### src/rtl/fifo_ctrl_d0_pkg.sv
// -----------------------------------------------------------------------------
// fifo_ctrl_d0_pkg
//   Shared definitions for the main-queue pointer/flag controller:
//   - fifo_state_t : controller FSM encoding (3-bit)
//   - fifo_depth() : queue depth derived from the address width
// -----------------------------------------------------------------------------
package fifo_ctrl_d0_pkg;

   typedef enum logic [2:0] {
      ST_INIT   = 3'd0,
      ST_EMPTY  = 3'd1,
      ST_ACTIVE = 3'd2,
      ST_FULL   = 3'd3,
      ST_ERROR  = 3'd4
   } fifo_state_t;

   function automatic int unsigned fifo_depth(input int unsigned aw);
      return 32'd1 << aw;
   endfunction

endpackage

### src/rtl/fifo_ptr_d0.sv
// -----------------------------------------------------------------------------
// fifo_ptr_d0
//   WIDTH-bit queue address pointer. It advances by one on each clock where
//   i_inc is high and wraps naturally at 2**WIDTH.
//   Ports:
//     clk    : clock, posedge
//     reset  : asynchronous, active-high; clears the pointer to 0
//     i_inc  : advance request
//     o_ptr  : current pointer value
// -----------------------------------------------------------------------------
module fifo_ptr_d0 #(
   parameter int unsigned WIDTH = 8
) (
   input  logic             clk,
   input  logic             reset,
   input  logic             i_inc,
   output logic [WIDTH-1:0] o_ptr
);

   logic [WIDTH-1:0] r_ptr;

   always_ff @(posedge clk or posedge reset) begin
      if (reset) begin
         r_ptr <= '0;
      end else if (i_inc) begin
         r_ptr <= r_ptr + 1'b1;
      end
   end

   assign o_ptr = r_ptr;

endmodule

### src/rtl/fifo_ctrl_d0.sv
// -----------------------------------------------------------------------------
// fifo_ctrl_d0
//   Pointer and flag controller for the main queue. It accepts push/pop
//   requests, drives the RAM write/read enables and addresses, and tracks
//   occupancy. A push while full or a pop while empty traps the controller in
//   a sticky ERROR state until err_clear is pulsed.
//   Optional feature: define FIFO_CTRL_PEAK_EN to make peak_count a register
//   that holds the highest occupancy seen since reset; otherwise it is tied
//   to 0.
//   Ports:
//     clk, reset              : clock (posedge), async active-high reset
//     push, pop               : producer / consumer requests
//     err_clear               : leaves ERROR (ignored in all other states)
//     umbral_alto/umbral_bajo : almost-full / almost-empty thresholds (live)
//     write, read             : RAM write / read enables (same-cycle accept)
//     wr_ptr, rd_ptr          : RAM write / read addresses
//     fifo_count              : occupancy, 0..DEPTH
//     full, empty             : occupancy flags
//     almost_full/almost_empty: threshold flags
//     overflow_err/underflow_err : sticky error bits
//     peak_count              : maximum occupancy seen (optional feature)
// -----------------------------------------------------------------------------
module fifo_ctrl_d0
   import fifo_ctrl_d0_pkg::*;
#(
   parameter int unsigned DATA_SIZE       = 10,
   parameter int unsigned MAIN_QUEUE_SIZE = 8
) (
   input  logic                       clk,
   input  logic                       reset,
   input  logic                       push,
   input  logic                       pop,
   input  logic                       err_clear,
   input  logic [MAIN_QUEUE_SIZE:0]   umbral_alto,
   input  logic [MAIN_QUEUE_SIZE:0]   umbral_bajo,
   output logic                       write,
   output logic                       read,
   output logic [MAIN_QUEUE_SIZE-1:0] wr_ptr,
   output logic [MAIN_QUEUE_SIZE-1:0] rd_ptr,
   output logic [MAIN_QUEUE_SIZE:0]   fifo_count,
   output logic                       full,
   output logic                       empty,
   output logic                       almost_full,
   output logic                       almost_empty,
   output logic                       overflow_err,
   output logic                       underflow_err,
   output logic [MAIN_QUEUE_SIZE:0]   peak_count
);

   localparam logic [MAIN_QUEUE_SIZE:0] DEPTH_C =
      (MAIN_QUEUE_SIZE+1)'(fifo_depth(MAIN_QUEUE_SIZE));

   // DATA_SIZE only has to match the RAM word width; reject a degenerate setup.
   if (DATA_SIZE == 0 || MAIN_QUEUE_SIZE == 0) begin : g_bad_params
      $error("fifo_ctrl_d0: DATA_SIZE and MAIN_QUEUE_SIZE must be nonzero");
   end

   fifo_state_t              r_state;
   fifo_state_t              w_state_nxt;
   logic [MAIN_QUEUE_SIZE:0] r_count;
   logic [MAIN_QUEUE_SIZE:0] w_count_nxt;
   logic                     r_ovf;
   logic                     r_udf;
   logic                     w_push_ok;
   logic                     w_pop_ok;
   logic                     w_ovf_set;
   logic                     w_udf_set;
   logic                     w_err_clear;

   function automatic fifo_state_t f_level_state(input logic [MAIN_QUEUE_SIZE:0] cnt);
      if (cnt == '0) begin
         return ST_EMPTY;
      end else if (cnt == DEPTH_C) begin
         return ST_FULL;
      end else begin
         return ST_ACTIVE;
      end
   endfunction

   // Acceptance, error detection and next state. The level states are re-derived
   // from the post-update count, so a push+pop in FULL lands back in FULL.
   always_comb begin
      w_push_ok   = 1'b0;
      w_pop_ok    = 1'b0;
      w_ovf_set   = 1'b0;
      w_udf_set   = 1'b0;
      w_err_clear = 1'b0;
      w_state_nxt = r_state;
      w_count_nxt = r_count;

      case (r_state)
         ST_INIT: begin
            w_state_nxt = ST_EMPTY;
         end
         ST_EMPTY: begin
            w_push_ok = push;
            w_udf_set = pop;
         end
         ST_ACTIVE: begin
            w_push_ok = push;
            w_pop_ok  = pop;
         end
         ST_FULL: begin
            w_push_ok = push & pop;
            w_pop_ok  = pop;
            w_ovf_set = push & ~pop;
         end
         ST_ERROR: begin
            if (err_clear) begin
               w_err_clear = 1'b1;
               w_state_nxt = f_level_state(r_count);
            end
         end
         default: begin
            w_state_nxt = ST_INIT;
         end
      endcase

      if (w_push_ok && !w_pop_ok) begin
         w_count_nxt = r_count + 1'b1;
      end else if (w_pop_ok && !w_push_ok) begin
         w_count_nxt = r_count - 1'b1;
      end

      if (r_state == ST_EMPTY || r_state == ST_ACTIVE || r_state == ST_FULL) begin
         w_state_nxt = (w_ovf_set || w_udf_set) ? ST_ERROR : f_level_state(w_count_nxt);
      end
   end

   always_ff @(posedge clk or posedge reset) begin
      if (reset) begin
         r_state <= ST_INIT;
         r_count <= '0;
         r_ovf   <= 1'b0;
         r_udf   <= 1'b0;
      end else begin
         r_state <= w_state_nxt;
         r_count <= w_count_nxt;
         if (w_err_clear) begin
            r_ovf <= 1'b0;
            r_udf <= 1'b0;
         end else begin
            if (w_ovf_set) r_ovf <= 1'b1;
            if (w_udf_set) r_udf <= 1'b1;
         end
      end
   end

   fifo_ptr_d0 #(.WIDTH(MAIN_QUEUE_SIZE)) u_wr_ptr (
      .clk   (clk),
      .reset (reset),
      .i_inc (w_push_ok),
      .o_ptr (wr_ptr)
   );

   fifo_ptr_d0 #(.WIDTH(MAIN_QUEUE_SIZE)) u_rd_ptr (
      .clk   (clk),
      .reset (reset),
      .i_inc (w_pop_ok),
      .o_ptr (rd_ptr)
   );

`ifdef FIFO_CTRL_PEAK_EN
   logic [MAIN_QUEUE_SIZE:0] r_peak;

   always_ff @(posedge clk or posedge reset) begin
      if (reset) begin
         r_peak <= '0;
      end else if (w_count_nxt > r_peak) begin
         r_peak <= w_count_nxt;
      end
   end

   assign peak_count = r_peak;
`else
   assign peak_count = '0;
`endif

   assign write         = w_push_ok;
   assign read          = w_pop_ok;
   assign fifo_count    = r_count;
   assign full          = (r_count == DEPTH_C);
   assign empty         = (r_count == '0);
   assign almost_full   = (r_count >= umbral_alto);
   assign almost_empty  = (r_count <= umbral_bajo);
   assign overflow_err  = r_ovf;
   assign underflow_err = r_udf;

endmodule

### config.mk
export PLATFORM = asap7
export DESIGN_NAME = fifo_ctrl_d0
export DESIGN_NICKNAME = d
export VERILOG_FILES = /design/src/rtl/fifo_ctrl_d0_pkg.sv /design/src/rtl/fifo_ptr_d0.sv /design/src/rtl/fifo_ctrl_d0.sv
export SDC_FILE = /design/constraint.sdc
export NUM_CORES = 1
export LEC_CHECK = 0
export BUFFER_PORTS_ARGS = -buffer_cell BUFx2_ASAP7_75t_R
export CELL_PAD_IN_SITES_DETAIL_PLACEMENT = 0
export CELL_PAD_IN_SITES_GLOBAL_PLACEMENT = 1
export CORE_ASPECT_RATIO = 0.75
export CORE_MARGIN = 1
export CORE_UTILIZATION = 37
export CORNER = BC
export DETAILED_ROUTE_END_ITERATION = 8
export HOLD_SLACK_MARGIN = 10.0
export MAX_ROUTING_LAYER = M5
export PLACE_DENSITY = 0.8
export SLEW_MARGIN = 30
export SYNTH_ARGS = -nofsm -noshare
export SYNTH_HDL_FRONTEND = slang
export SYNTH_SLANG_ARGS = --single-unit
export TNS_END_PERCENT = 20
### constraint.sdc
# times in ps, capacitances in fF
create_clock -name clk -period 233 [get_ports clk]
set_input_delay 11.65 -clock clk [delete_from_list [all_inputs] [get_ports clk]]
set_output_delay 11.65 -clock clk [all_outputs]
set_load 1 [all_outputs]
==> flow_summary.yaml, run 1 <==
status:
  status: "complete, but fails checks"
  violations: "setup timing"
global_route:
  grt_first_pass_wirelength_um: 941
  first_global_vias: 2126
  gr-total-overflow: 0
  grt_usage_pct: 8.16
  grt_max_degree: 31
timing:
  worst_slack_ps: -24.1
  maxSlewHeadroom_pct: 42.6
  finalCritPeriodShare_pct: 110
  timing.final.setup_violations: 3
  tightest_slew_ps: 184
  max_freq_ghz: 3.89
  fin_crit_ps: 257
  finalClockSkew_ps: 4.00
  drv_slew: 0
  grt_setup_unrepaired: "yes"
  hold_violations: 0
placement:
  placed_area_sq_um: 35.5
  dp_cells: 354
  dp_hpwl_um: 475
  io_buffers: 55
  gp_routability_congestion: 0.586
critical_path:
  r2r-start: "fifo_count[1]"
  crit_cells: 9
  rr_endpoint: "r_state[0]"
  path_max_fanout: 2
  crit_family: "adder cells"
  critical_path_required_ps: 221
  end_kind: "primary output"
  crit_top_cell: "MAJx2"
  path_class: "reg -> out"
  r2r_setup_slack_ps: -0.8
  critPathBufInv: 2
  reg2reg_depth: 8
  slowest_stage: "DFFASRHQNx1"
  setup.worst_path.start_class: "register"
  cp_cell_sequence: "BUFx6f -> OR2x2 -> MAJx2 -> MAJx2 -> MAJx2 -> MAJx2 -> MAJx2 -> OA21x2 -> BUFx3"
  arrival_ps: 245
  critPathMaxStageDelay_ps: 48
min_path:
  whs_path_depth: 4
  hold_end: "r_state[2]"
  hold_start: "pop"
  min-delay-path-class: "in -> reg"
routing:
  wl_um: 580
  wl_per_cell_um: 1.57
  num_vias: 2167
  drc_errors: 0
  route.m4.wl_um: 48
  drtIter0Drc: 81
  wirelength_m2_um: 249
  vias_per_cell: 5.87
  wl_m3_um: 242
  postRouteAntennaNets: 0
  top_layer: "M5"
  firstDrtPassIters: 3
floorplan:
  placementRows: 27
  core-area_sq_um: 73.2
  num_io_pins: 65
  start_util_pct: 38.7
  dieWidth_um: 12.1
  fp.dieArea_sq_um: 116
  die_h_um: 9.58
clocking:
  cts_buffer_depth: 2
  h-tree-depth: 2
  cts_made_buffers: 5
  cts.clk_slew.worst_paths_ps: 20
  root_buffer: "BUFx2"
  cts_num_sinks: 30
  clk_latency_ps: 37
  cts_tree: "built"
power_and_ir_drop:
  ir_worst_vdd_mv: 7.12
  sequentialPowerShare_pct: 31.5
  power.leakage_uw: 0.0208
  switchingPower_uw: 471
  p_comb_share_pct: 57.2
  total_power_uw: 1310
  power_density_nw_per_um2: 35500
  p_int_uw: 843
  clkPwrFrac_pct: 11.3
  p_sw_share_pct: 35.8
logic_synthesis:
  netlist_instances: 209
  synth_warnings: 1
  synthFlopType: "DFFASRHQNx1"
  ys_types: 36
  yosysSeqAreaShare_pct: 40.2
  synth_area_per_cell_sq_um: 0.135
  ys_seq_elements: 30
  synth.cell_area_sq_um: 28.3
  async_flop_share_pct: 100
layout:
  fill_cells: 416
  multiInputGateArea_sq_um: 13.5
  drive_above_1_share_pct: 47.9
  seq_area_sq_um: 11.4
  final_cells: 369
  area_delta_synth_final_pct: 30.6
  final_nets: 337
  design_area_sq_um: 37.0
  n_antenna_cell: 0
flow_run:
  maxCapViolCount: 0
## registers in the layout, indices dropped and copies added, names as in the netlist
signal,cells
fifo_count,9
u_rd_ptr.o_ptr,8
overflow_err,1
r_state,3
u_wr_ptr.o_ptr,8
underflow_err,1
## cell usage after synthesis, drive strengths merged (2+ instances only)
cell       count  share of area, %
AOI21          2              0.82
AO32           4               1.6
AND4           3               1.1
AO222          2               1.2
INV           43               6.6
AND5           2              0.82
AND2          12               3.7
AO21          11               3.5
AND3           7               2.2
OA21           5               1.8
XNOR2         21                12
NOR2           4               1.2
NAND2          5               1.5
OR3            8               2.5
MAJ           10               4.6
OAI21          3               1.2
BUF           17               5.5
AO22           3               1.4
OR2            7               2.2
OA211          3               1.2
DFFASRHQN     30                40
## per-stage QoR
stage | util, % | hold WS [ps] | TNS [ps] | worst slack [ps]
floorplan | - | 6.81 | -0.227 | -0.227
CTS | 50.4 | 12.6 | -46.2 | -24.6
detailed placement | 48.5 | 23.1 | 0 | 2.35
finish | 50.5 | 14.2 | -43.5 | -24.1
global route | 50.5 | 13.5 | -67.6 | -29.7
global placement | 48.5 | 22.7 | 0 | 4.11
## logic make-up (layout without fill, tap and decap cells)
family,count (synthesis),in the layout,synth area share [%]
simple gates,50,50,16.1
xor+xnor,21,21,12.0
other cells,2,39,0.309
compound gates,36,36,14.7
buf+inv,60,129,12.1
flops,30,30,40.2
fa+ha+maj,10,10,4.63
## worst max path at each step
stage | startpoint | endpoint | slack, ps
3_5_place_dp | r_state[1] | u_rd_ptr.o_ptr[7] | 2
4_1_cts | fifo_count[0] | almost_empty | -25
2_1_floorplan | r_state[1] | r_state[0] | -0.2
3_3_place_gp | r_state[1] | u_rd_ptr.o_ptr[7] | 4
6_report | fifo_count[0] | almost_empty | -24
5_1_grt | fifo_count[0] | almost_empty | -30
## tightest hold or removal path, cell delays in order
cell    delay [ps]
BUFx2           14
NOR2x1           7
AO21x1          13
AO32x1          17
## power by group through the flow
stage,Sequential (uW),Combinational (uW),Clock [uW]
after floorplan,396,574,0
after global placement,419,723,0
after detailed placement,422,726,0
after CTS,414,752,151
after global routing,423,786,156
final,414,751,149
## cell usage in the layout (no fill, tap or decap), types with 5 or more instances in the layout
cell type	n
BUFx2	64
INVx1	43
DFFASRHQNx1	30
TIEHIx1	30
XNOR2x2	19
BUFx3	18
AND2x2	11
AO21x1	10
MAJx2	10
TIELOx1	9
OR2x2	7
AND3x1	7
OR3x1	6
NAND2x1	5
OA21x2	5
## area by class of cell
| cell class | count | share of cell area [%] |
|---|---|---|
| tap | 54 | 4.26 |
| multi-input combinational | 117 | 36.5 |
| tie | 39 | 4.61 |
| timing repair buffer | 78 | 16.5 |
| sequential | 30 | 30.8 |
| clock buffer | 8 | 2.29 |
| inverter | 43 | 5.09 |
## routing by layer
layer | global-route usage, % | up-vias
M1 | - | 834
M2 | 15.0 | 1167
M3 | 11.0 | 119
M4 | 2.45 | 47
M5 | 2.38 | 0
M6 | - | 0
M7 | - | -
## timing repair
action | CTS | global route
resized for setup | 2 | 1
hold buffers | 4 | 0
endpoints found under the hold margin | 3 | 0
pin swaps | 3 | 1
setup buffers | 3 | 0
endpoints found under the setup margin | 3 | 5
(Power assumes the default switching activity.)
==> run 2, diff against run 1 <==
CELL_PAD_IN_SITES_DETAIL_PLACEMENT = not set   (was 0)
CELL_PAD_IN_SITES_GLOBAL_PLACEMENT = not set   (was 1)
CORE_UTILIZATION = 48   (was 37)
==> flow_summary.yaml, run 2 (synthesis results as in run 1) <==
critical_path:
  crit_top_cell: "MAJx2"
  cp_cell_sequence: "BUFx3 -> OR2x2 -> MAJx2 -> MAJx2 -> MAJx2 -> MAJx2 -> MAJx2 -> OA21x2 -> BUFx3"
  critPathMaxStageDelay_ps: 46
  arrival_ps: 246
  setup.worst_path.start_class: "register"
  r2r_setup_slack_ps: -1
  critical_path_required_ps: 221
  path_class: "reg -> out"
  end_kind: "primary output"
  slowest_stage: "DFFASRHQNx1"
  path_max_fanout: 3
timing:
  finalCritPeriodShare_pct: 110
  fin_crit_ps: 257
  grt_setup_unrepaired: "yes"
  worst_slack_ps: -24.3
  drv_slew: 0
  timing.final.setup_violations: 4
  finalClockSkew_ps: 2.35
  tightest_slew_ps: 182
  hold_violations: 0
  maxSlewHeadroom_pct: 43.2
  max_freq_ghz: 3.89
floorplan:
  core-area_sq_um: 57.0
  start_util_pct: 49.6
  placementRows: 24
  die_h_um: 8.65
  num_io_pins: 65
  fp.dieArea_sq_um: 94.0
  dieWidth_um: 10.9
global_route:
  gr-total-overflow: 0
  grt_usage_pct: 9.27
  first_global_vias: 2072
  grt_max_degree: 31
  grt_first_pass_wirelength_um: 891
min_path:
  min-delay-path-class: "in -> reg"
status:
  violations: "setup timing"
  status: "complete, but fails checks"
placement:
  gp_routability_congestion: 0.608
  io_buffers: 55
  dp_hpwl_um: 432
  dpl_worst_slack_ps: -2.38
  dp_cells: 347
  placed_area_sq_um: 35.2
layout:
  n_antenna_cell: 0
  fill_cells: 328
  mostFrequentLayoutCell: "BUFx2"
  drive_above_1_share_pct: 47.8
  final_cell_mix: "63 x BUFx2, 43 x INVx1, 30 x DFFASRHQNx1, 30 x TIEHIx1, 19 x XNOR2x2"
  final_cells: 360
  multiInputGateArea_sq_um: 13.5
  design_area_sq_um: 36.4
  largest_reg_flops: 9
  area_delta_synth_final_pct: 28.4
  seq_area_sq_um: 11.4
  final_nets: 336
clocking:
  h-tree-depth: 2
  cts_made_buffers: 5
  cts_num_sinks: 30
  cts.clk_slew.worst_paths_ps: 19
  root_buffer: "BUFx2"
  clk_latency_ps: 35
  cts_tree: "built"
  cts_buffer_depth: 2
flow_run:
  maxCapViolCount: 0
routing:
  num_vias: 2163
  vias_per_cell: 6.01
  wl_per_cell_um: 1.48
  wl_um: 532
  drc_errors: 0
  firstDrtPassIters: 3
  postRouteAntennaNets: 0
  drtIter0Drc: 29
power_and_ir_drop:
  power_density_nw_per_um2: 34800
  power.leakage_uw: 0.0203
  ir_worst_vdd_mv: 7.02
-- run 2: changes by cell type in the layout (fill, tap and decap cells not counted) --
cell / previous run / this run
AND4x1: 2 / 1
AND4x2: 1 / 2
BUFx12: 1 / 0
BUFx2: 64 / 63
BUFx6f: 2 / 1
-- run 2: power breakdown --
group	total, uW	internal (uW)	switching [uW]
Sequential	410	323	87.6
Clock	108	48.1	60.1
Combinational	746	435	311
Total	1260	806	459
-- run 2: critical path: cells and delay by family (launching register included) --
kind / cells / cell delay (ps)
adder cells (fa/ha/maj): 5 / 100
flip-flops: 1 / 46
buffers and inverters: 2 / 30
AND/OR/NAND/NOR: 1 / 17
AO/OA/AOI/OAI: 1 / 17
-- run 2: path summary, 6_finish.rpt --
path                            depth (start not counted)              start                 to
worst min register to register                          2  u_wr_ptr.o_ptr[7]  u_wr_ptr.o_ptr[7]
worst min-delay path                                    4                pop         r_state[2]
worst max register to register                          7         r_state[1]  u_rd_ptr.o_ptr[7]
worst max-delay path                                    9      fifo_count[0]       almost_empty
min in group asynchronous                               2              reset  u_wr_ptr.o_ptr[2]
max in group asynchronous                               2              reset      fifo_count[7]
-- run 2: what timing repair did --
action | in CTS | in global routing
hold buffers | 4 | 0
setup buffers | 2 | 1
resized for setup | 2 | 2
hold endpoints to repair | 2 | 0
setup endpoints to repair | 3 | 5
pin swaps | 6 | 4
-- run 2: area by class of cell --
class                   instances  area share [%]
clock buffers                   6            1.48
inverters                      43            5.17
multi-input cells             117            37.2
flip-flops and latches         30            31.3
well taps                      48            3.85
tie cells                      39            4.69
repair buffers                 77            16.4
-- run 2: metal layers --
layer	vias up	part of all wire [%]	routed length (um)	track usage, %
M6	0	0	0	-
M3	163	45	239	12.9
M2	1119	40	215	16.9
M1	829	-	-	-
M5	0	6.6	35	3.39
M4	52	7.7	41	1.98
M7	-	0	0	-
-- run 2: stage by stage --
stage	setup TNS [ps]	total power, uW	hold slack [ps]	utilization (%)
2_1_floorplan	-0.227	971	6.81	-
3_3_place_gp	0	1130	22.1	61.7
3_5_place_dp	-2.38	1140	22.4	61.7
4_1_cts	-49.2	1260	13.7	63.5
5_1_grt	-71.8	1310	13.9	63.8
6_report	-45.9	1260	14.3	63.8
